This design was run with a modified .lib file in place of the original IHP SG13G2 PDK's. Gate delays, capacitances and power were changed (see the excerpt below), so these are not the results of the original IHP SG13G2. The PDK's .lef, .gds and wire RC files are unchanged.

===== config.mk =====
export PLATFORM = ihp-sg13g2
export DESIGN_NAME = uart_rx_os
export DESIGN_NICKNAME = d
export VERILOG_FILES = /design/src/rtl/uart_rx_os.sv
export SDC_FILE = /design/constraint.sdc
export NUM_CORES = 1
export LEC_CHECK = 0
export BUFFER_PORTS_ARGS = -buffer_cell sg13g2_buf_2
export CAP_MARGIN = 0
export CELL_PAD_IN_SITES_DETAIL_PLACEMENT = 0
export CELL_PAD_IN_SITES_GLOBAL_PLACEMENT = 1
export CORE_MARGIN = 30
export CORE_UTILIZATION = 51
export DETAILED_ROUTE_END_ITERATION = 6
export LIB_FILES = /design/modified/sg13g2_stdcell_typ_1p20V_25C.lib
export PLACE_DENSITY_LB_ADDON = 0.1
export REMOVE_ABC_BUFFERS = 1
export SYNTH_ARGS = -nofsm -noshare
export SYNTH_HDL_FRONTEND = slang
export SYNTH_SLANG_ARGS = --single-unit

===== constraint.sdc =====
create_clock -name RX_CLK -period 4.5 [get_ports RX_CLK]
set_input_delay 0.9 -clock RX_CLK [delete_from_list [all_inputs] [get_ports RX_CLK]]
set_output_delay 0.9 -clock RX_CLK [all_outputs]
set_load 0.01 [all_outputs]

===== src/rtl/uart_rx_os.sv =====
`default_nettype none
// ============================================================================
// Module   : uart_rx_os
// Purpose  : Oversampling UART receiver. Recovers frames from the async line
//            RX_IN using an external oversample tick (baud x OVERSAMPLE).
//            Start-bit glitch reject, one-cycle valid strobe, held parity /
//            stop error flags and line-break detection.
// Ports    : RX_CLK            system clock, rising edge
//            RX_RST            asynchronous active-high reset
//            RX_TICK           oversample enable, one RX_CLK cycle wide
//            RX_IN             async serial line, idle high
//            RX_DATA           data of the last frame without a stop error
//            RX_VALID          one-cycle strobe at frame end
//            PARITY_BIT_ERROR  parity result of the last frame
//            STOP_BIT_ERROR    stop result of the last frame
//            RX_BREAK          high while the line stays low after a stop error
//            RX_BUSY           high whenever the FSM is not idle
// Options  : UART_RX_MAJORITY_VOTE_EN - 2-of-3 majority vote around mid-bit
//            for every bit (start, data, parity, stop).
// Revision : 1.0 - initial release
// ============================================================================
module uart_rx_os #(
    parameter int DATA_WIDTH  = 8,   // 5..9 data bits, LSB first
    parameter int OVERSAMPLE  = 16,  // ticks per bit, even, >= 8
    parameter int PARITY_MODE = 1,   // 0 none, 1 even, 2 odd
    parameter int STOP_BITS   = 1    // 1 or 2
) (
    input  logic                  RX_CLK,
    input  logic                  RX_RST,
    input  logic                  RX_TICK,
    input  logic                  RX_IN,
    output logic [DATA_WIDTH-1:0] RX_DATA,
    output logic                  RX_VALID,
    output logic                  PARITY_BIT_ERROR,
    output logic                  STOP_BIT_ERROR,
    output logic                  RX_BREAK,
    output logic                  RX_BUSY
);

    localparam int c_TW = $clog2(OVERSAMPLE);
    localparam int c_BW = $clog2(DATA_WIDTH + 1);

    localparam logic [c_TW-1:0] c_CNT_MAX = c_TW'(OVERSAMPLE - 1);

    // Decision tick inside the start bit. With voting the decision moves to
    // the last of the three vote ticks; the counter is cleared there, so all
    // following bits decide at c_CNT_MAX, exactly one bit period later.
`ifdef UART_RX_MAJORITY_VOTE_EN
    localparam logic [c_TW-1:0] c_START_DEC = c_TW'(OVERSAMPLE / 2);
`else
    localparam logic [c_TW-1:0] c_START_DEC = c_TW'(OVERSAMPLE / 2 - 1);
`endif
    localparam logic [c_TW-1:0] c_BIT_DEC   = c_CNT_MAX;

    localparam logic [c_BW-1:0] c_LAST_DATA = c_BW'(DATA_WIDTH - 1);
    localparam logic [c_BW-1:0] c_LAST_STOP = c_BW'(STOP_BITS - 1);
    localparam logic            c_HAS_PAR   = (PARITY_MODE != 0);
    localparam logic            c_ODD       = (PARITY_MODE == 2);

    typedef enum logic [2:0] {
        S_IDLE   = 3'd0,
        S_START  = 3'd1,
        S_DATA   = 3'd2,
        S_PARITY = 3'd3,
        S_STOP   = 3'd4,
        S_BREAK  = 3'd5
    } state_t;

    // ------------------------------------------------------------------
    // Registers
    // ------------------------------------------------------------------
    logic                  r_sync1;
    logic                  r_sync2;
    state_t                r_state;
    logic [c_TW-1:0]       r_tick_cnt;
    logic [c_BW-1:0]       r_bit_cnt;
    logic [DATA_WIDTH-1:0] r_shift;
    logic                  r_par_pend;   // parity result of the frame in flight
    logic                  r_stop_acc;   // stop error seen in an earlier stop bit
    logic [DATA_WIDTH-1:0] r_data;
    logic                  r_valid;
    logic                  r_perr;
    logic                  r_serr;

    // ------------------------------------------------------------------
    // Next-state / datapath wires
    // ------------------------------------------------------------------
    state_t                w_state_n;
    logic [c_TW-1:0]       w_tick_cnt_n;
    logic [c_BW-1:0]       w_bit_cnt_n;
    logic [DATA_WIDTH-1:0] w_shift_n;
    logic                  w_par_pend_n;
    logic                  w_stop_acc_n;
    logic [DATA_WIDTH-1:0] w_data_n;
    logic                  w_valid_n;
    logic                  w_perr_n;
    logic                  w_serr_n;

    logic                  w_rxs;
    logic                  w_bit;
    logic [c_TW-1:0]       w_cnt_inc;
    logic [c_TW-1:0]       w_dec_pt;
    logic                  w_at_dec;
    logic                  w_serr_now;

    assign w_rxs     = r_sync2;
    assign w_cnt_inc = (r_tick_cnt == c_CNT_MAX) ? '0 : r_tick_cnt + c_TW'(1);
    assign w_dec_pt  = (r_state == S_START) ? c_START_DEC : c_BIT_DEC;
    assign w_at_dec  = RX_TICK && (r_tick_cnt == w_dec_pt);
    assign w_serr_now = r_stop_acc | ~w_bit;

    // ------------------------------------------------------------------
    // Two-flop synchroniser, reset to the idle line level
    // ------------------------------------------------------------------
    always_ff @(posedge RX_CLK or posedge RX_RST) begin
        if (RX_RST) begin
            r_sync1 <= 1'b1;
            r_sync2 <= 1'b1;
        end else begin
            r_sync1 <= RX_IN;
            r_sync2 <= r_sync1;
        end
    end

    // ------------------------------------------------------------------
    // Bit decision: single mid-bit sample or 2-of-3 vote
    // ------------------------------------------------------------------
`ifdef UART_RX_MAJORITY_VOTE_EN
    logic r_vote0;
    logic r_vote1;

    // Capture the two samples preceding the decision tick; the third vote
    // is the live synchronised value on the decision tick itself.
    always_ff @(posedge RX_CLK or posedge RX_RST) begin
        if (RX_RST) begin
            r_vote0 <= 1'b1;
            r_vote1 <= 1'b1;
        end else if (RX_TICK) begin
            if (r_tick_cnt == w_dec_pt - c_TW'(2)) begin
                r_vote0 <= w_rxs;
            end
            if (r_tick_cnt == w_dec_pt - c_TW'(1)) begin
                r_vote1 <= w_rxs;
            end
        end
    end

    assign w_bit = (r_vote0 & r_vote1) | (r_vote0 & w_rxs) | (r_vote1 & w_rxs);
`else
    assign w_bit = w_rxs;
`endif

    // ------------------------------------------------------------------
    // FSM and datapath registers
    // ------------------------------------------------------------------
    always_ff @(posedge RX_CLK or posedge RX_RST) begin
        if (RX_RST) begin
            r_state    <= S_IDLE;
            r_tick_cnt <= '0;
            r_bit_cnt  <= '0;
            r_shift    <= '0;
            r_par_pend <= 1'b0;
            r_stop_acc <= 1'b0;
            r_data     <= '0;
            r_valid    <= 1'b0;
            r_perr     <= 1'b0;
            r_serr     <= 1'b0;
        end else begin
            r_state    <= w_state_n;
            r_tick_cnt <= w_tick_cnt_n;
            r_bit_cnt  <= w_bit_cnt_n;
            r_shift    <= w_shift_n;
            r_par_pend <= w_par_pend_n;
            r_stop_acc <= w_stop_acc_n;
            r_data     <= w_data_n;
            r_valid    <= w_valid_n;
            r_perr     <= w_perr_n;
            r_serr     <= w_serr_n;
        end
    end

    // ------------------------------------------------------------------
    // FSM next-state and datapath logic
    // ------------------------------------------------------------------
    always_comb begin
        w_state_n    = r_state;
        w_tick_cnt_n = r_tick_cnt;
        w_bit_cnt_n  = r_bit_cnt;
        w_shift_n    = r_shift;
        w_par_pend_n = r_par_pend;
        w_stop_acc_n = r_stop_acc;
        w_data_n     = r_data;
        w_valid_n    = 1'b0;
        w_perr_n     = r_perr;
        w_serr_n     = r_serr;

        case (r_state)
            S_IDLE: begin
                if (RX_TICK && !w_rxs) begin
                    w_state_n    = S_START;
                    w_tick_cnt_n = '0;
                end
            end

            S_START: begin
                if (RX_TICK) begin
                    if (w_at_dec) begin
                        // Clearing here puts every later decision one full
                        // bit period on, i.e. at mid-bit.
                        w_tick_cnt_n = '0;
                        if (w_bit) begin
                            w_state_n = S_IDLE;      // false start
                        end else begin
                            w_state_n    = S_DATA;
                            w_bit_cnt_n  = '0;
                            w_par_pend_n = 1'b0;
                        end
                    end else begin
                        w_tick_cnt_n = w_cnt_inc;
                    end
                end
            end

            S_DATA: begin
                if (RX_TICK) begin
                    w_tick_cnt_n = w_cnt_inc;
                    if (w_at_dec) begin
                        w_shift_n = {w_bit, r_shift[DATA_WIDTH-1:1]};
                        if (r_bit_cnt == c_LAST_DATA) begin
                            w_bit_cnt_n  = '0;
                            w_stop_acc_n = 1'b0;
                            w_state_n    = c_HAS_PAR ? S_PARITY : S_STOP;
                        end else begin
                            w_bit_cnt_n = r_bit_cnt + c_BW'(1);
                        end
                    end
                end
            end

            S_PARITY: begin
                if (RX_TICK) begin
                    w_tick_cnt_n = w_cnt_inc;
                    if (w_at_dec) begin
                        w_par_pend_n = ((^r_shift) ^ w_bit) != c_ODD;
                        w_state_n    = S_STOP;
                    end
                end
            end

            S_STOP: begin
                if (RX_TICK) begin
                    w_tick_cnt_n = w_cnt_inc;
                    if (w_at_dec) begin
                        if (r_bit_cnt == c_LAST_STOP) begin
                            // Frame end: results become visible next cycle.
                            w_valid_n    = 1'b1;
                            w_perr_n     = r_par_pend;
                            w_serr_n     = w_serr_now;
                            w_bit_cnt_n  = '0;
                            w_tick_cnt_n = '0;
                            w_stop_acc_n = 1'b0;
                            if (!w_serr_now) begin
                                w_data_n = r_shift;
                            end
                            w_state_n = (w_serr_now && !w_rxs) ? S_BREAK : S_IDLE;
                        end else begin
                            w_stop_acc_n = w_serr_now;
                            w_bit_cnt_n  = r_bit_cnt + c_BW'(1);
                        end
                    end
                end
            end

            S_BREAK: begin
                if (RX_TICK && w_rxs) begin
                    w_state_n = S_IDLE;
                end
            end

            default: begin
                w_state_n = S_IDLE;
            end
        endcase
    end

    // ------------------------------------------------------------------
    // Outputs
    // ------------------------------------------------------------------
    assign RX_DATA          = r_data;
    assign RX_VALID         = r_valid;
    assign PARITY_BIT_ERROR = r_perr;
    assign STOP_BIT_ERROR   = r_serr;
    assign RX_BREAK         = (r_state == S_BREAK);
    assign RX_BUSY          = (r_state != S_IDLE);

endmodule
`default_nettype wire


===== ihp-sg13g2_excerpts/config.mk =====
# From ihp-sg13g2/config.mk (excerpt)
# The design's config.mk overrides what is set with ?=.
export DONT_USE_CELLS += \
sg13g2_lgcp_1 \
sg13g2_sighold \
sg13g2_slgcp_1 \
sg13g2_dfrbp_2
export IO_PLACER_V ?= Metal2
export IO_PLACER_H ?= Metal3
export CORE_MARGIN ?= 17.5
export PLACE_DENSITY ?= 0.65
export MIN_ROUTING_LAYER    ?= Metal2
export MAX_ROUTING_LAYER    ?= Metal5

===== ihp-sg13g2_excerpts/tech.lef =====
# From ihp-sg13g2/lef/sg13g2_tech.lef (excerpt)
LAYER Metal2
  TYPE ROUTING ;
  DIRECTION VERTICAL ;
  PITCH 0.48 ;
  WIDTH 0.20 ;
END Metal2
LAYER Metal3
  TYPE ROUTING ;
  DIRECTION HORIZONTAL ;
  PITCH 0.42 ;
  WIDTH 0.20 ;
END Metal3
LAYER Metal4
  TYPE ROUTING ;
  DIRECTION VERTICAL ;
  PITCH 0.48 ;
  WIDTH 0.20 ;
END Metal4
LAYER Metal5
  TYPE ROUTING ;
  DIRECTION HORIZONTAL ;
  PITCH 0.42 ;
  WIDTH 0.20 ;
END Metal5
# From ihp-sg13g2/lef/sg13g2_stdcell.lef (excerpt)
SITE CoreSite
  CLASS CORE ;
  SIZE 0.48 BY 3.78 ;
END CoreSite

===== ihp-sg13g2_excerpts/setRC.tcl =====
# From ihp-sg13g2/setRC.tcl (excerpt)
# kohm/um and pF/um, for estimates until the routed wires are extracted.
set_layer_rc -layer Metal2 -resistance 2.53519E-03 -capacitance 1.69121E-04
set_layer_rc -layer Metal3 -resistance 1.54329E-03 -capacitance 1.82832E-04
set_layer_rc -layer Metal4 -resistance 6.31424E-04 -capacitance 1.66454E-04
set_layer_rc -layer Metal5 -resistance 6.84051E-04 -capacitance 8.57431E-05
set_wire_rc -signal -resistance 2.07259E-03 -capacitance 1.73072E-04
set_wire_rc -clock -resistance 2.48603E-03 -capacitance 1.44812E-04

===== ihp-sg13g2_excerpts/modified/cells.lib =====
/* modified .lib: these are not the original PDK's values */
/* An excerpt, not the whole library; the values are the modified ones that the flow read. It holds,
   for a selection of cell families, the type with the most instances after synthesis of run 1. It
   also covers part of the worst setup path after synthesis of run 1. Delay tables are given for
   some arcs of that path, cut to the rows and columns near its slews and loads. Of an arc's
   conditions, only those that set its delay on the path are kept. The other tables are samples, cut
   to their first index points. Everything else is left out. */
/* /design/modified/sg13g2_stdcell_typ_1p20V_25C.lib (modified) */
library (sg13g2_stdcell_typ_1p20V_25C) {
  delay_model : table_lookup;
  capacitive_load_unit (1,pf);
  leakage_power_unit : "1pW";
  time_unit : "1ns";
  voltage_unit : "1V";
  input_threshold_pct_fall : 50;
  input_threshold_pct_rise : 50;
  nom_voltage : 1.2;
  output_threshold_pct_fall : 50;
  output_threshold_pct_rise : 50;
  slew_lower_threshold_pct_fall : 20;
  slew_lower_threshold_pct_rise : 20;
  slew_upper_threshold_pct_fall : 80;
  slew_upper_threshold_pct_rise : 80;
  power_lut_template (POWER_7x7ds1) {
    variable_1 : input_transition_time;
    variable_2 : total_output_net_capacitance;
  }
  lu_table_template (TIMING_DELAY_7x7ds1) {
    variable_1 : input_net_transition;
    variable_2 : total_output_net_capacitance;
  }
  power_lut_template (passive_POWER_7x1ds1) {
    variable_1 : input_transition_time;
  }
  cell (sg13g2_a21oi_1) {
    area : 9.072;
    cell_leakage_power : 138.517;
    pin (Y) {
      direction : "output";
      function : "!((A1*A2)+B1)";
      max_capacitance : 0.3;
      timing () {
        related_pin : "A1";
        timing_sense : negative_unate;
        timing_type : combinational;
        cell_rise (TIMING_DELAY_7x7ds1) {
          index_1 ("0.0186, 0.0966");
          index_2 ("0.001, 0.0234, 0.039");
          values ( \
            "0.0497248, 0.189425, 0.28486", \
            "0.0770067, 0.223832, 0.319716" \
          );
        }
      }
      internal_power () {
        related_pin : "B1";
        rise_power (POWER_7x7ds1) {
          index_1 ("0.0186, 0.0966");
          index_2 ("0.001, 0.0234, 0.039");
          values ( \
            "0.00337331, 0.00404636, 0.00398427", \
            "0.0032839, 0.00367202, 0.00374426" \
          );
        }
      }
    }
    pin (A1) {
      direction : "input";
      capacitance : 0.00370712;
    }
    pin (A2) {
      direction : "input";
      capacitance : 0.00375087;
    }
    pin (B1) {
      direction : "input";
      capacitance : 0.0035403;
    }
  }
  cell (sg13g2_and2_1) {
    area : 9.072;
    cell_leakage_power : 199.535;
    pin (X) {
      direction : "output";
      function : "(A*B)";
      max_capacitance : 0.3;
      timing () {
        related_pin : "A";
        timing_sense : positive_unate;
        timing_type : combinational;
        cell_rise (TIMING_DELAY_7x7ds1) {
          index_1 ("0.0186, 0.0966");
          index_2 ("0.001, 0.0234");
          values ( \
            "0.0888387, 0.18101", \
            "0.131973, 0.225448" \
          );
        }
      }
    }
    pin (A) {
      direction : "input";
      capacitance : 0.00355958;
    }
    pin (B) {
      direction : "input";
      capacitance : 0.00355057;
    }
  }
  cell (sg13g2_buf_1) {
    area : 7.2576;
    cell_leakage_power : 179.817;
    pin (X) {
      direction : "output";
      function : "A";
      max_capacitance : 0.3;
      timing () {
        related_pin : "A";
        timing_sense : positive_unate;
        timing_type : combinational;
        cell_fall (TIMING_DELAY_7x7ds1) {
          index_1 ("0.0186, 0.0966, 0.174");
          index_2 ("0.0234, 0.039");
          values ( \
            "0.11868, 0.157051", \
            "0.15635, 0.194794", \
            "0.17981, 0.218374" \
          );
        }
      }
    }
    pin (A) {
      direction : "input";
      capacitance : 0.00312348;
    }
  }
  cell (sg13g2_buf_2) {
    area : 9.072;
    pin (X) {
      direction : "output";
      function : "A";
      max_capacitance : 0.6;
      timing () {
        related_pin : "A";
        timing_sense : positive_unate;
        timing_type : combinational;
        cell_rise (TIMING_DELAY_7x7ds1) {
          index_1 ("0.0186, 0.0966");
          index_2 ("0.0468, 0.078, 0.1296");
          values ( \
            "0.138822, 0.186964, 0.26611", \
            "0.181195, 0.229284, 0.308375" \
          );
        }
      }
    }
    pin (A) {
      direction : "input";
      capacitance : 0.00361458;
    }
  }
  cell (sg13g2_dfrbpq_1) {
    area : 48.9888;
    cell_leakage_power : 515.621;
    pin (Q) {
      direction : "output";
      function : "IQ";
      max_capacitance : 0.3;
      timing () {
        related_pin : "CLK";
        timing_sense : non_unate;
        timing_type : rising_edge;
        cell_rise (TIMING_DELAY_7x7ds1) {
          index_1 ("0.0186, 0.0966, 0.174");
          index_2 ("0.001, 0.0234");
          values ( \
            "0.204769, 0.290238", \
            "0.253987, 0.34021", \
            "0.287613, 0.373677" \
          );
        }
      }
    }
    pin (CLK) {
      direction : "input";
      capacitance : 0.00326822;
      internal_power () {
        rise_power (passive_POWER_7x1ds1) {
          index_1 ("0.0186, 0.0966");
          values ( \
            "0.0131457, 0.012686" \
          );
        }
      }
    }
    pin (D) {
      direction : "input";
      capacitance : 0.00167515;
    }
    pin (RESET_B) {
      direction : "input";
      capacitance : 0.00600226;
    }
    ff (IQ,IQN) {
      clear : "RESET_B'";
      clocked_on : "CLK";
      next_state : "D";
    }
  }
  cell (sg13g2_inv_1) {
    area : 5.4432;
    cell_leakage_power : 90.7246;
    pin (Y) {
      direction : "output";
      function : "!(A)";
      max_capacitance : 0.3;
      timing () {
        related_pin : "A";
        timing_sense : negative_unate;
        timing_type : combinational;
        cell_rise (TIMING_DELAY_7x7ds1) {
          index_1 ("0.0186, 0.0966, 0.174");
          index_2 ("0.001, 0.0234, 0.039");
          values ( \
            "0.0355769, 0.146872, 0.221677", \
            "0.0689118, 0.220366, 0.298152", \
            "0.0855646, 0.278582, 0.36544" \
          );
        }
      }
    }
    pin (A) {
      direction : "input";
      capacitance : 0.00367034;
    }
  }
  cell (sg13g2_mux2_1) {
    area : 18.144;
    cell_leakage_power : 285.753;
    pin (X) {
      direction : "output";
      function : "(!S*A0)+(S*A1)";
      max_capacitance : 0.3;
      timing () {
        related_pin : "S";
        timing_sense : negative_unate;
        timing_type : combinational;
        when : "(A0 * !A1)";
        cell_fall (TIMING_DELAY_7x7ds1) {
          index_1 ("0.0966, 0.174");
          index_2 ("0.001, 0.0234, 0.039");
          values ( \
            "0.297546, 0.411735, 0.474446", \
            "0.33435, 0.448335, 0.511303" \
          );
        }
      }
      internal_power () {
        related_pin : "S";
        rise_power (POWER_7x7ds1) {
          index_1 ("0.0186, 0.0966, 0.174");
          index_2 ("0.001, 0.0234");
          values ( \
            "0.0139782, 0.0145643", \
            "0.0138376, 0.014394", \
            "0.0137895, 0.0142369" \
          );
        }
      }
    }
    pin (A0) {
      direction : "input";
      capacitance : 0.00408741;
    }
    pin (A1) {
      direction : "input";
      capacitance : 0.00424038;
    }
    pin (S) {
      direction : "input";
      capacitance : 0.00742396;
    }
  }
  cell (sg13g2_nand2_1) {
    area : 7.2576;
    cell_leakage_power : 85.3079;
    pin (Y) {
      direction : "output";
      function : "!(A*B)";
      max_capacitance : 0.3;
    }
    pin (A) {
      direction : "input";
      capacitance : 0.00395372;
    }
    pin (B) {
      direction : "input";
      capacitance : 0.00408002;
    }
  }
  cell (sg13g2_nand4_1) {
    area : 10.8864;
    pin (Y) {
      direction : "output";
      function : "!(A*B*C*D)";
      max_capacitance : 0.3;
      timing () {
        related_pin : "D";
        timing_sense : negative_unate;
        timing_type : combinational;
        cell_fall (TIMING_DELAY_7x7ds1) {
          index_1 ("0.0186, 0.0966");
          index_2 ("0.001, 0.0234");
          values ( \
            "0.116968, 0.367855", \
            "0.1534, 0.408879" \
          );
        }
      }
    }
    pin (A) {
      direction : "input";
      capacitance : 0.00393331;
    }
    pin (B) {
      direction : "input";
      capacitance : 0.00412417;
    }
    pin (C) {
      direction : "input";
      capacitance : 0.00414983;
    }
    pin (D) {
      direction : "input";
      capacitance : 0.0041091;
    }
  }
  cell (sg13g2_nor2_1) {
    area : 7.2576;
    cell_leakage_power : 120.239;
    pin (Y) {
      direction : "output";
      function : "!(A+B)";
      max_capacitance : 0.3;
      timing () {
        related_pin : "B";
        timing_sense : negative_unate;
        timing_type : combinational;
        cell_rise (TIMING_DELAY_7x7ds1) {
          index_1 ("0.0186, 0.0966, 0.174");
          index_2 ("0.001, 0.0234");
          values ( \
            "0.0396969, 0.18803", \
            "0.0653165, 0.227571", \
            "0.0791551, 0.264823" \
          );
        }
      }
    }
    pin (A) {
      direction : "input";
      capacitance : 0.00337515;
    }
    pin (B) {
      direction : "input";
      capacitance : 0.00324016;
    }
  }
  cell (sg13g2_o21ai_1) {
    area : 9.072;
    cell_leakage_power : 113.976;
    pin (Y) {
      direction : "output";
      function : "!((A1+A2)*B1)";
      max_capacitance : 0.3;
      timing () {
        related_pin : "A1";
        timing_sense : negative_unate;
        timing_type : combinational;
        cell_rise (TIMING_DELAY_7x7ds1) {
          index_1 ("0.0186, 0.0966, 0.174");
          index_2 ("0.001, 0.0234, 0.039");
          values ( \
            "0.106278, 0.355567, 0.526265", \
            "0.151604, 0.407091, 0.578238", \
            "0.181076, 0.451186, 0.62296" \
          );
        }
      }
    }
    pin (A1) {
      direction : "input";
      capacitance : 0.00421444;
    }
    pin (A2) {
      direction : "input";
      capacitance : 0.00417575;
    }
    pin (B1) {
      direction : "input";
      capacitance : 0.00401204;
    }
  }
  cell (sg13g2_or2_1) {
    area : 9.072;
    cell_leakage_power : 184.981;
    pin (X) {
      direction : "output";
      function : "(A+B)";
      max_capacitance : 0.3;
      timing () {
        related_pin : "A";
        timing_sense : positive_unate;
        timing_type : combinational;
        cell_fall (TIMING_DELAY_7x7ds1) {
          index_1 ("0.0966, 0.174, 0.3294");
          index_2 ("0.001, 0.0234");
          values ( \
            "0.244176, 0.375116", \
            "0.28519, 0.419496", \
            "0.34467, 0.48581" \
          );
        }
      }
    }
    pin (A) {
      direction : "input";
      capacitance : 0.00264156;
    }
    pin (B) {
      direction : "input";
      capacitance : 0.00245792;
    }
  }
  cell (sg13g2_xnor2_1) {
    area : 14.5152;
    cell_leakage_power : 194.767;
    pin (Y) {
      direction : "output";
      function : "!(A^B)";
      max_capacitance : 0.3;
      timing () {
        related_pin : "A";
        timing_sense : non_unate;
        timing_type : combinational;
        cell_rise (TIMING_DELAY_7x7ds1) {
          index_1 ("0.0186, 0.0966, 0.174");
          index_2 ("0.001, 0.0234, 0.039");
          values ( \
            "0.097369, 0.333683, 0.494661", \
            "0.146669, 0.391264, 0.552893", \
            "0.177294, 0.440997, 0.604023" \
          );
        }
      }
    }
    pin (A) {
      direction : "input";
      capacitance : 0.00607153;
    }
    pin (B) {
      direction : "input";
      capacitance : 0.00549537;
    }
  }
}

(results with the modified .lib)
### After elaboration in Yosys (flattened, before gate mapping)

Cells that the tools add are included.

* flip-flop bits (word level): 34
* bits in latches: 0
* memory bits (writable): 0
* ROM bits: 0
* input bits: 4
* output and inout bits: 13
* logic and storage cells: 114
* memories: 0

* add/sub/neg operators: 2
* multipliers: 0
* divide/modulo/power cells: 0
* order comparisons: 0
* equal/unequal tests: 22
* shifts and indexed selects: 0
* mux-type cells: 52
* bitwise gates (word level): 4
* reductions and logical operators: 22

Operator list (number)
* $mux W4: 18
* $mux W3: 13
* $ne A2 B2 Y1 const B: 12
* $pmux W3 S6: 1
* $pmux W4 S4: 1
* $mux W1: 15
* $pmux W4 S3: 1
* $reduce_and A12 Y1: 1
* $reduce_and A6 Y1: 2
* $reduce_and A5 Y1: 2
* $add A4 B1 Y4 const B: 2
* $reduce_and A8 Y1: 1
* $reduce_xor A8 Y1: 1
* $eq A3 B2 Y1 const B: 2
* $eq A3 B3 Y1 const B: 2
* $reduce_bool A3 Y1: 2
* $eq A4 B3 Y1 const B: 1
* $eq A4 B4 Y1: 1
* $eq A4 B4 Y1 const B: 1
* $logic_and A1 B1 Y1: 4
* $logic_not A4 Y1: 1
* $ne A2 B1 Y1 const B: 2
* $pmux W1 S2: 2
* $reduce_and A4 Y1: 1
* 11 further kinds: 13

### Depth between registers and ports, before layout

Gate-level depths: netlist of run 1.

* depth after elaboration: 8
* gate-level depth with buffers: 7
* gate-level depth less buffers: 5

### Least setup slack after synthesis of run 1

OpenSTA, ideal clock, no wires.

* path kind: input-to-reg
* from: input port RX_TICK
* to: register r_shift[1]
* library setup time: 0.172 ns
* arrival: 2.129 ns
* required time: 4.328 ns
* slack: 2.199 ns
* stages: 6
* path buffers: 2
* cells stage by stage: nand4_1 -> buf_1 -> or2_1 -> nor2_1 -> buf_2 -> mux2_1

* word-level cells in the longest chain between the ends: 2

RTL lines
* from (decl): line 30 `input logic RX_TICK,`
* $logic_and A1 B1 Y1: line 109 `assign w_at_dec = RX_TICK && (r_tick_cnt == w_dec_pt);`
* $reduce_and A3 Y1 (no line) *
* to (signal assigned): line 172 `r_shift <= w_shift_n;`
* to (decl): line 77 `logic [DATA_WIDTH-1:0] r_shift;`

Mark *: on every way between the ends. The rest lies on a longest branch, timed or not.
A chain may end at the register's enable or synchronous reset.

### Worst setup path after layout of run 1

* from: input port RX_TICK
* to: register r_shift[4]

The elaborated chain is that of the path after synthesis.

### Use of the excerpt's cells after synthesis of run 1

Instances and area
* dfrbpq_1: number 34, total area 1665.6 um2
* mux2_1: number 20, total area 362.9 um2
* a21oi_1: number 18, total area 163.3 um2
* nor2_1: number 14, total area 101.6 um2
* o21ai_1: number 13, total area 117.9 um2
* nand2_1: number 13, total area 94.3 um2
* inv_1: number 11, total area 59.9 um2
* buf_1: number 7, total area 50.8 um2
* xnor2_1: number 6, total area 87.1 um2
* and2_1: number 4, total area 36.3 um2
* or2_1: number 3, total area 27.2 um2
* nand4_1: number 1, total area 10.9 um2
* buf_2: number 1, total area 9.1 um2
* types not in the excerpt (14): number 48, total area 522.4 um2
* all cells: number 193, total area 3309.3 um2

### Worst setup path after synthesis of run 1, arc by arc

OpenSTA, ideal clock, no wires.

* path kind: input-to-reg
* arrival at the input port: 0.9000 ns

Arcs
* nand4_1: arc D to Y, transitions rise to fall, slew at the input 0.0000 ns, load capacitance 0.0031 pF, cell delay 0.1315 ns
* buf_1: arc A to X, transitions fall to fall, slew at the input 0.1346 ns, load capacitance 0.0318 pF, cell delay 0.1885 ns
* or2_1: arc A to X, transitions fall to fall, slew at the input 0.1162 ns, load capacitance 0.0106 pF, cell delay 0.3112 ns
* nor2_1: arc B to Y, transitions fall to rise, slew at the input 0.1052 ns, load capacitance 0.0037 pF, cell delay 0.0866 ns
* buf_2: arc A to X, transitions rise to rise, slew at the input 0.0730 ns, load capacitance 0.0596 pF, cell delay 0.1881 ns
* mux2_1: arc S to X, transitions rise to fall, slew at the input 0.1431 ns, load capacitance 0.0017 pF, cell delay 0.3232 ns

* arrival: 2.1290 ns
* required time: 4.3282 ns
* slack: 2.1993 ns

(results with the modified .lib)
==> flow_summary.ini, run 1 <==
[sta]
post-route-period-util_pct = 54.94
fin_skew_ps = 7.848
fin_crit_ps = 2472
rsz0062_at_grt = false
worstMarginPinSlew_ps = 435.1
maxSlewViolCount = 0
setup_viol = 0
drv_fanout = 0
max_slew_margin_pct = 82.65
hold_viol = 0
fin_setup_tns_ps = 0
fmax_mhz = 404.5

[floorplan]
die_x_um = 140.6
die_area_um2 = 19760
core_um2 = 6363
die_y_um = 140.6
start_util_pct = 52.01
row_count = 21
tapCellCount = 0
ios = 17

[synth]
synthSimpleGateAreaFrac_pct = 19.30
synthCells = 193
synth-seq-area-share_pct = 50.33
postSynthAreaPerCell_um2 = 17.15
synth_xor_area_share_pct = 3.509
synth_area_um2 = 3309
muxShareOfSynthArea_pct = 10.97
synth_compound_area_share_pct = 11.84
ys_ff_latch = 34
synth_comb_area_leader = simple AND/OR/NAND/NOR gates
ys.warnings.count = 1
yosysUniqueCellTypes = 27

[grt]
antenna_found_initial = 0
grt_first_pass_wirelength_um = 9417
grt_overflow = 0
grt_util_all_layers_pct = 4.275
grt_pass1_vias = 1506
grt_start_max_net_pins = 9

[finish]
diodes = 0
final_nets = 230
areaGrowthSynthToFinish_pct = 11.02
final_area_um2 = 3674
drive_above_1_share_pct = 13.91
utilization_pct = 57.74
final_cell_count_no_fill = 230

[hold_path]
whs_path_depth = 0
min_to = r_sync2
hp-class = flip-flop to flip-flop
worstHoldStart = r_sync1

[worst_setup_path]
critical_path.max_stage_delay_ps = 430
reg2reg_to = RX_DATA[2]
r2r_start = r_bit_cnt[0]
cp_top_family = simple AND/OR/NAND/NOR gates
cpMaxStageDelayCell = or2_1
cp.arrival_ps = 2570
critPathLaunchType = input pin
r2r_slack_ps = 2170
cp_data_required_time_ps = 4600
endpoint_kind = flip-flop
crit_type = input pin to flip-flop
path_cells = buf_2 > nand4_1 > or2_1 > nor2_1 > buf_1 > mux2_1
path_buf_inv = 2
reg2reg_depth = 5
cp_max_fo = 8

[cts]
cts_tree = built
cts_setup_buffers = 0
cts_resized = 0
cts_hold_buffers = 0
htreeDepth = 3
clk_latency_ps = 270
cts.sinks = 34
cts_root_buf = buf_4
cts_buffers = 9
path_clk_slew_ps = 50
clockBufferDepth = 2

[run]
max_cap_violations = 0

[placement]
dp_cells = 215
port_buffers = 16
routabilityCongestion = 0.5086
dpl_cell_area_um2 = 3489
place_hpwl_um = 4526

[power]
powerDensity_nw_per_um2 = 248.8
finalPower_w = 0.0009140
ir_drop_mv = 2.765
p_leak_nw = 243.5

[detailed_routing]
via_count = 1471
drtIter0Drc = 79
dr.pass1.iters = 4
routedWlPerCell_um = 25.90
drt_wl_total_um = 5956
drc = 0
wl_metal4_um = 115
ant_nets = 0
wl_metal2_um = 3229
viasPerCell = 6.396
route.metal3.wl_um = 2610

[outcome]
status = finished clean
==> cell usage in the layout (no fill, tap or decap), drive strengths merged <==
cell type,n
and2,4
nand2b,6
a22oi,4
inv,11
nor2,14
xor2,2
a21oi,18
a21o,3
buf,46
or4,2
o21ai,13
nor4,4
dfrbpq,34
and4,1
nor3,8
xnor2,6
nand2,13
nand3,10
nand3b,2
or2,3
nor2b,3
nand4,1
a221oi,2
mux2,20
==> worst max path at each step <==
stage	start	cells after the start	to	slack, ps
2_1_floorplan	RX_TICK	4	RX_DATA[0]	1460
3_3_place_gp	RX_TICK	6	r_shift[4]	1780
3_5_place_dp	RX_TICK	6	r_shift[4]	1720
4_1_cts	RX_TICK	6	r_shift[4]	2010
5_1_grt	RX_TICK	6	r_shift[4]	1890
6_report	RX_TICK	6	r_shift[4]	2030
==> power breakdown <==
group	internal (W)	switching (W)
registers	0.000513	0.0000182
logic	0.0000712	0.0000887
clock network	0.000138	0.0000850
==> registers in the layout, indices dropped and copies added, names as in the netlist, 3 cells and up <==
register and flops:
r_state 3, RX_DATA 8, r_tick_cnt 4, r_bit_cnt 4
r_shift 8
==> synthesized netlist by cell type <==
master / count / area (um^2)
a21o_1: 3 / 38.10
a21oi_1: 18 / 163.3
a221oi_1: 2 / 29.03
a22oi_1: 4 / 43.39
and2_1: 4 / 36.29
and4_1: 1 / 14.52
buf_1: 7 / 50.80
buf_2: 1 / 9.072
buf_4: 1 / 14.52
dfrbpq_1: 34 / 1666
inv_1: 11 / 59.88
mux2_1: 20 / 362.9
nand2_1: 13 / 94.35
nand2b_1: 6 / 54.43
nand3_1: 10 / 90.72
nand3b_1: 2 / 25.40
nand4_1: 1 / 10.89
nor2_1: 14 / 101.6
nor2b_1: 3 / 27.22
nor3_1: 8 / 72.58
nor4_1: 3 / 32.66
nor4_2: 1 / 21.77
o21ai_1: 13 / 117.9
or2_1: 3 / 27.22
or4_1: 2 / 29.03
xnor2_1: 6 / 87.09
xor2_1: 2 / 29.03
==> routing by layer <==
layer / track usage, % / part of all wire, % / vias to the layer above
Metal1: - / - / 773
Metal3: 6.910 / 44 / 18
Metal5: 0 / 0 / -
Metal4: 0 / 1.9 / 0
Metal2: 10.57 / 54 / 680
==> metrics by stage <==
step                hold WS [ps]  setup WS (ps)
floorplan                  243.7           1461
global placement           249.6           1780
detailed placement         258.8           1720
CTS                        279.4           2010
global route               285.1           1892
finish                     276.1           2028
==> cells by family after synthesis <==
logic type                count (synthesis)
and+or+nand+nor                          71
DFF                                      34
buffers and inverters                    20
AOI/OAI and AO/OA                        40
muxes                                    20
xor gates and xnor gates                  8
==> cell type report <==
class / count / area (um^2)
fillers: 341 / 2689
flip-flops and latches: 34 / 1666
multi-input cells: 139 / 1510
repair buffers: 31 / 254.0
clock buffers: 15 / 185.1
inverters: 11 / 59.88
Power figures use the tool's default switching activity.
==> inputs of run 2 (changes only) <==
CORE_UTILIZATION = 43   (was 51)
clock period = 2 ns   (was 4.5 ns; I/O delays follow)
(results with the modified .lib)
==> run 2 against run 1 <==
Against the previous run:
- clock power grew 120%
- sequential power grew 120%
- critical path depth is the same
- worst setup slack lost 2000 ps
- power grew 130%
- final cell count grew 8.3%
- first-iteration DRC count shrank 14%
- via count grew 1.6%
- cell area grew 5.0%
- utilization shrank 7.0 points
==> flow_summary.ini, run 2 (synthesis gave the netlist of run 1 again) <==
[grt]
grt_pass1_vias = 1521
grt_start_max_net_pins = 9
grt_util_all_layers_pct = 3.766
antenna_found_initial = 0
grt_first_pass_wirelength_um = 9187
grt_overflow = 0

[cts]
cts_hold_buffers = 0
cts.sinks = 34
cts_root_buf = buf_4
path_clk_slew_ps = 50
cts_resized = 0
htreeDepth = 3
cts_tree = built
clk_latency_ps = 270
cts_buffers = 9
clockBufferDepth = 2
cts_setup_buffers = 0

[finish]
layout_commonest_cell = dfrbpq_1
areaGrowthSynthToFinish_pct = 16.56
utilization_pct = 50.79
final_cell_mix = 34 x dfrbpq_1, 28 x buf_1, 26 x buf_2, 20 x mux2_1, 18 x a21oi_1
final_nets = 249
fillCellCount = 432
diodes = 0
drive_above_1_share_pct = 16.06

[sta]
hold_viol = 0
setup_viol = 0
fin_crit_ps = 1936
fin_skew_ps = 7.859
setup_slack_ps = 64.44
post-route-period-util_pct = 96.78
rsz0062_at_grt = false
maxSlewViolCount = 0
max_slew_margin_pct = 87.00
fmax_mhz = 516.6
drv_fanout = 0
worstMarginPinSlew_ps = 326.1

[worst_setup_path]
path_depth = 6
critical_path.max_stage_delay_ps = 530
r2r_slack_ps = 60
r2r_start = r_bit_cnt[1]
path_cells = or4_1 > buf_1 > nand3_1 > a21oi_1 > nor4_2 > mux2_1
crit_type = flip-flop to flip-flop
critPathLaunchType = flip-flop
path_buf_inv = 1
cpMaxStageDelayCell = or4_1
cp_data_required_time_ps = 2110
reg2reg_to = r_state[0]
cp.arrival_ps = 2050
endpoint_kind = flip-flop
cp_top_family = simple AND/OR/NAND/NOR gates
reg2reg_depth = 6
cp_max_fo = 4

[placement]
routabilityCongestion = 0.5065
place_ws_ps = 51.00
place_hpwl_um = 4704
port_buffers = 16

[floorplan]
row_count = 23
die_x_um = 147.7
start_util_pct = 43.57
ios = 17
tapCellCount = 0
die_area_um2 = 21820
die_y_um = 147.7
core_um2 = 7595

[hold_path]
worstHoldStart = r_sync1
whs_path_depth = 0
hp-class = flip-flop to flip-flop
min_to = r_sync2

[detailed_routing]
dr.pass1.iters = 4
via_count = 1495
viasPerCell = 6.004
drc = 0
drtIter0Drc = 68
drt_wl_total_um = 5983
ant_nets = 0
routedWlPerCell_um = 24.03

[run]
max_cap_violations = 0

[power]
ir_drop_mv = 2.382
p_leak_nw = 332.2
powerDensity_nw_per_um2 = 539.6
finalPower_w = 0.002082

[outcome]
status = finished clean
run 2: changes by cell type in the layout (fill, tap and decap cells not counted), sizes merged:
cell,delta
buf,+19
run 2: how the worst max path moves through the flow:
stage | from | to | slack (ps)
after floorplan | RX_TICK | RX_DATA[0] | -540
after global placement | RX_TICK | r_state[0] | 70
after detailed placement | RX_TICK | RX_DATA[6] | 50
after CTS | r_bit_cnt[1] | r_state[0] | 60
after global routing | r_bit_cnt[1] | RX_DATA[6] | 4
final | r_bit_cnt[1] | r_state[0] | 60
run 2: cell type report:
| cell class | instances | area (um^2) | share of cell area (%) |
|---|---|---|---|
| clock buffer | 15 | 185.1 | 4.798 |
| inverter | 11 | 59.88 | 1.552 |
| multi-input combinational | 139 | 1524 | 39.51 |
| sequential | 34 | 1666 | 43.18 |
| timing repair buffer | 50 | 422.8 | 10.96 |
run 2: stage by stage:
step                std cells  area (um^2)  setup TNS, ps  hold slack [ps]
CTS                       249         3843              0            261.0
global placement          234         3658              0            247.5
detailed placement        234         3658              0            244.6
global route              249         3857              0            264.2
finish                    249         3857              0            260.3
floorplan                 184         3235          -7747            243.7
run 2: power by group:
group	switching, W	internal (W)
clock network	0.000184	0.000310
registers	0.0000379	0.00115
logic	0.000213	0.000183
total	0.000434	0.00165
run 2: metal layers:
layer | up-vias | GRT usage (%) | wire [um]
Metal3 | 24 | 5.728 | 2467
Metal4 | 0 | 0 | 136
Metal5 | - | 0 | 0
Metal1 | 817 | - | -
Metal2 | 654 | 9.775 | 3379
==> inputs of run 3 (changes only) <==
PLACE_DENSITY = 0.76   (was default)
PLACE_DENSITY_LB_ADDON = default   (was 0.1)
(results with the modified .lib)
==> run 3 against run 2 <==
Against the previous run:
- power is 0.49% lower
- via count increased by 2.6%
- sequential power is essentially flat
- worst setup slack improved by 29 ps
- die area is the same
==> flow_summary.ini, run 3 (synthesis gave the netlist of run 1 again) <==
[cts]
cts_root_buf = buf_4
cts_tree = built
clk_latency_ps = 270
clockBufferDepth = 2
cts_hold_buffers = 0
path_clk_slew_ps = 60
cts.sinks = 34
htreeDepth = 3
cts_buffers = 9

[sta]
fin_crit_ps = 1906
worstMarginPinSlew_ps = 327.7
hold_slack_ps = 263.4
fmax_mhz = 524.5
drv_fanout = 0
fin_skew_ps = 11.63
setup_viol = 0
rsz0062_at_grt = false
post-route-period-util_pct = 95.32
maxSlewViolCount = 0
hold_viol = 0
max_slew_margin_pct = 86.93
setup_slack_ps = 93.52

[grt]
grt_first_pass_wirelength_um = 9187
grt_util_all_layers_pct = 3.766
grt_overflow = 0
grt_pass1_vias = 1486
antenna_found_initial = 0
grt_start_max_net_pins = 9

[placement]
place_hpwl_um = 4542
port_buffers = 16
routabilityCongestion = 0.5083
place_ws_ps = -23.23
dp_cells = 233

[worst_setup_path]
path_buf_inv = 1
path_cells = or4_1 > buf_1 > nand3_1 > a21oi_1 > nor4_2 > mux2_1
cp_top_family = simple AND/OR/NAND/NOR gates
cpMaxStageDelayCell = or4_1
critical_path.max_stage_delay_ps = 520
endpoint_kind = flip-flop
crit_type = flip-flop to flip-flop
cp.arrival_ps = 2020
cp_max_fo = 4
cp_data_required_time_ps = 2110
r2r_slack_ps = 90
critPathLaunchType = flip-flop

[floorplan]
row_count = 23
die_area_um2 = 21820
die_y_um = 147.7
start_util_pct = 43.57
tapCellCount = 0
ios = 17
die_x_um = 147.7
core_um2 = 7595

[detailed_routing]
wl_metal2_um = 3095
wl_metal4_um = 168
viasPerCell = 6.161
drc = 0
route.metal3.wl_um = 2583
drtIter0Drc = 86
drt_wl_total_um = 5847
ant_nets = 0
dr.pass1.iters = 4
routedWlPerCell_um = 23.48
via_count = 1534

[finish]
areaGrowthSynthToFinish_pct = 16.50
multi_input_area_um2 = 1524
final_cell_mix = 34 x dfrbpq_1, 29 x buf_1, 25 x buf_2, 20 x mux2_1, 18 x a21oi_1
diodes = 0
final_cell_count_no_fill = 249
utilization_pct = 50.76
regArea_um2 = 1666
layout_commonest_cell = dfrbpq_1
fillCellCount = 439
final_nets = 249
drive_above_1_share_pct = 15.66

[power]
ir_drop_mv = 4.591
p_leak_nw = 329.4
powerDensity_nw_per_um2 = 537.3

[outcome]
status = finished clean

[hold_path]
hp-class = input pin to flip-flop

[run]
max_cap_violations = 0
## run 3: worst paths after layout
check,cells after the start,from,endpoint
worst max-delay path,6,r_bit_cnt[1],r_state[0]
worst min-delay path,2,RX_IN,r_sync1
worst max register to register,6,r_bit_cnt[1],r_state[0]
worst min register to register,0,r_sync1,r_sync2
max in group asynchronous,4,RX_RST,PARITY_BIT_ERROR
min in group asynchronous,2,RX_RST,r_bit_cnt[0]
## run 3: repair_timing
action                     in CTS  in global routing
setup endpoints to repair       0                  8
resized for setup               0                  3
setup buffers                   0                  1
## run 3: stage by stage
step / power (W) / TNS, ps / instance area, um^2
after floorplan: 0.001475 / -7747 / 3235
after global placement: 0.001570 / 0 / 3643
after detailed placement: 0.001577 / -84.31 / 3643
after CTS: 0.002072 / 0 / 3828
after global routing: 0.002146 / 0 / 3856
final: 0.002071 / 0 / 3856
## run 3: routing by layer
metal	part of all wire [%]	track usage [%]	vias up
Metal1	-	-	811
Metal2	53	9.233	690
Metal3	44	6.083	33
Metal4	2.9	0.08337	0
Metal5	0	0	-
## run 3: worst register-to-register path, delay by kind of cell (launching register included)
family          cells  stage delay [ps]
buf+inv             1              170
flops               1              280
mux                 1              340
simple gates        3              830
compound gates      1              130
## run 3: layout make-up
type	instances	share of cell area [%]
multi-input combinational	139	39.53
clock buffer	15	4.800
inverter	11	1.553
timing repair buffer	50	10.92
sequential	34	43.20
## run 3: report_power, final
group | switching (W) | internal (W)
Clock | 0.000187 | 0.000310
Combinational | 0.000208 | 0.000178
Sequential | 0.0000345 | 0.00115
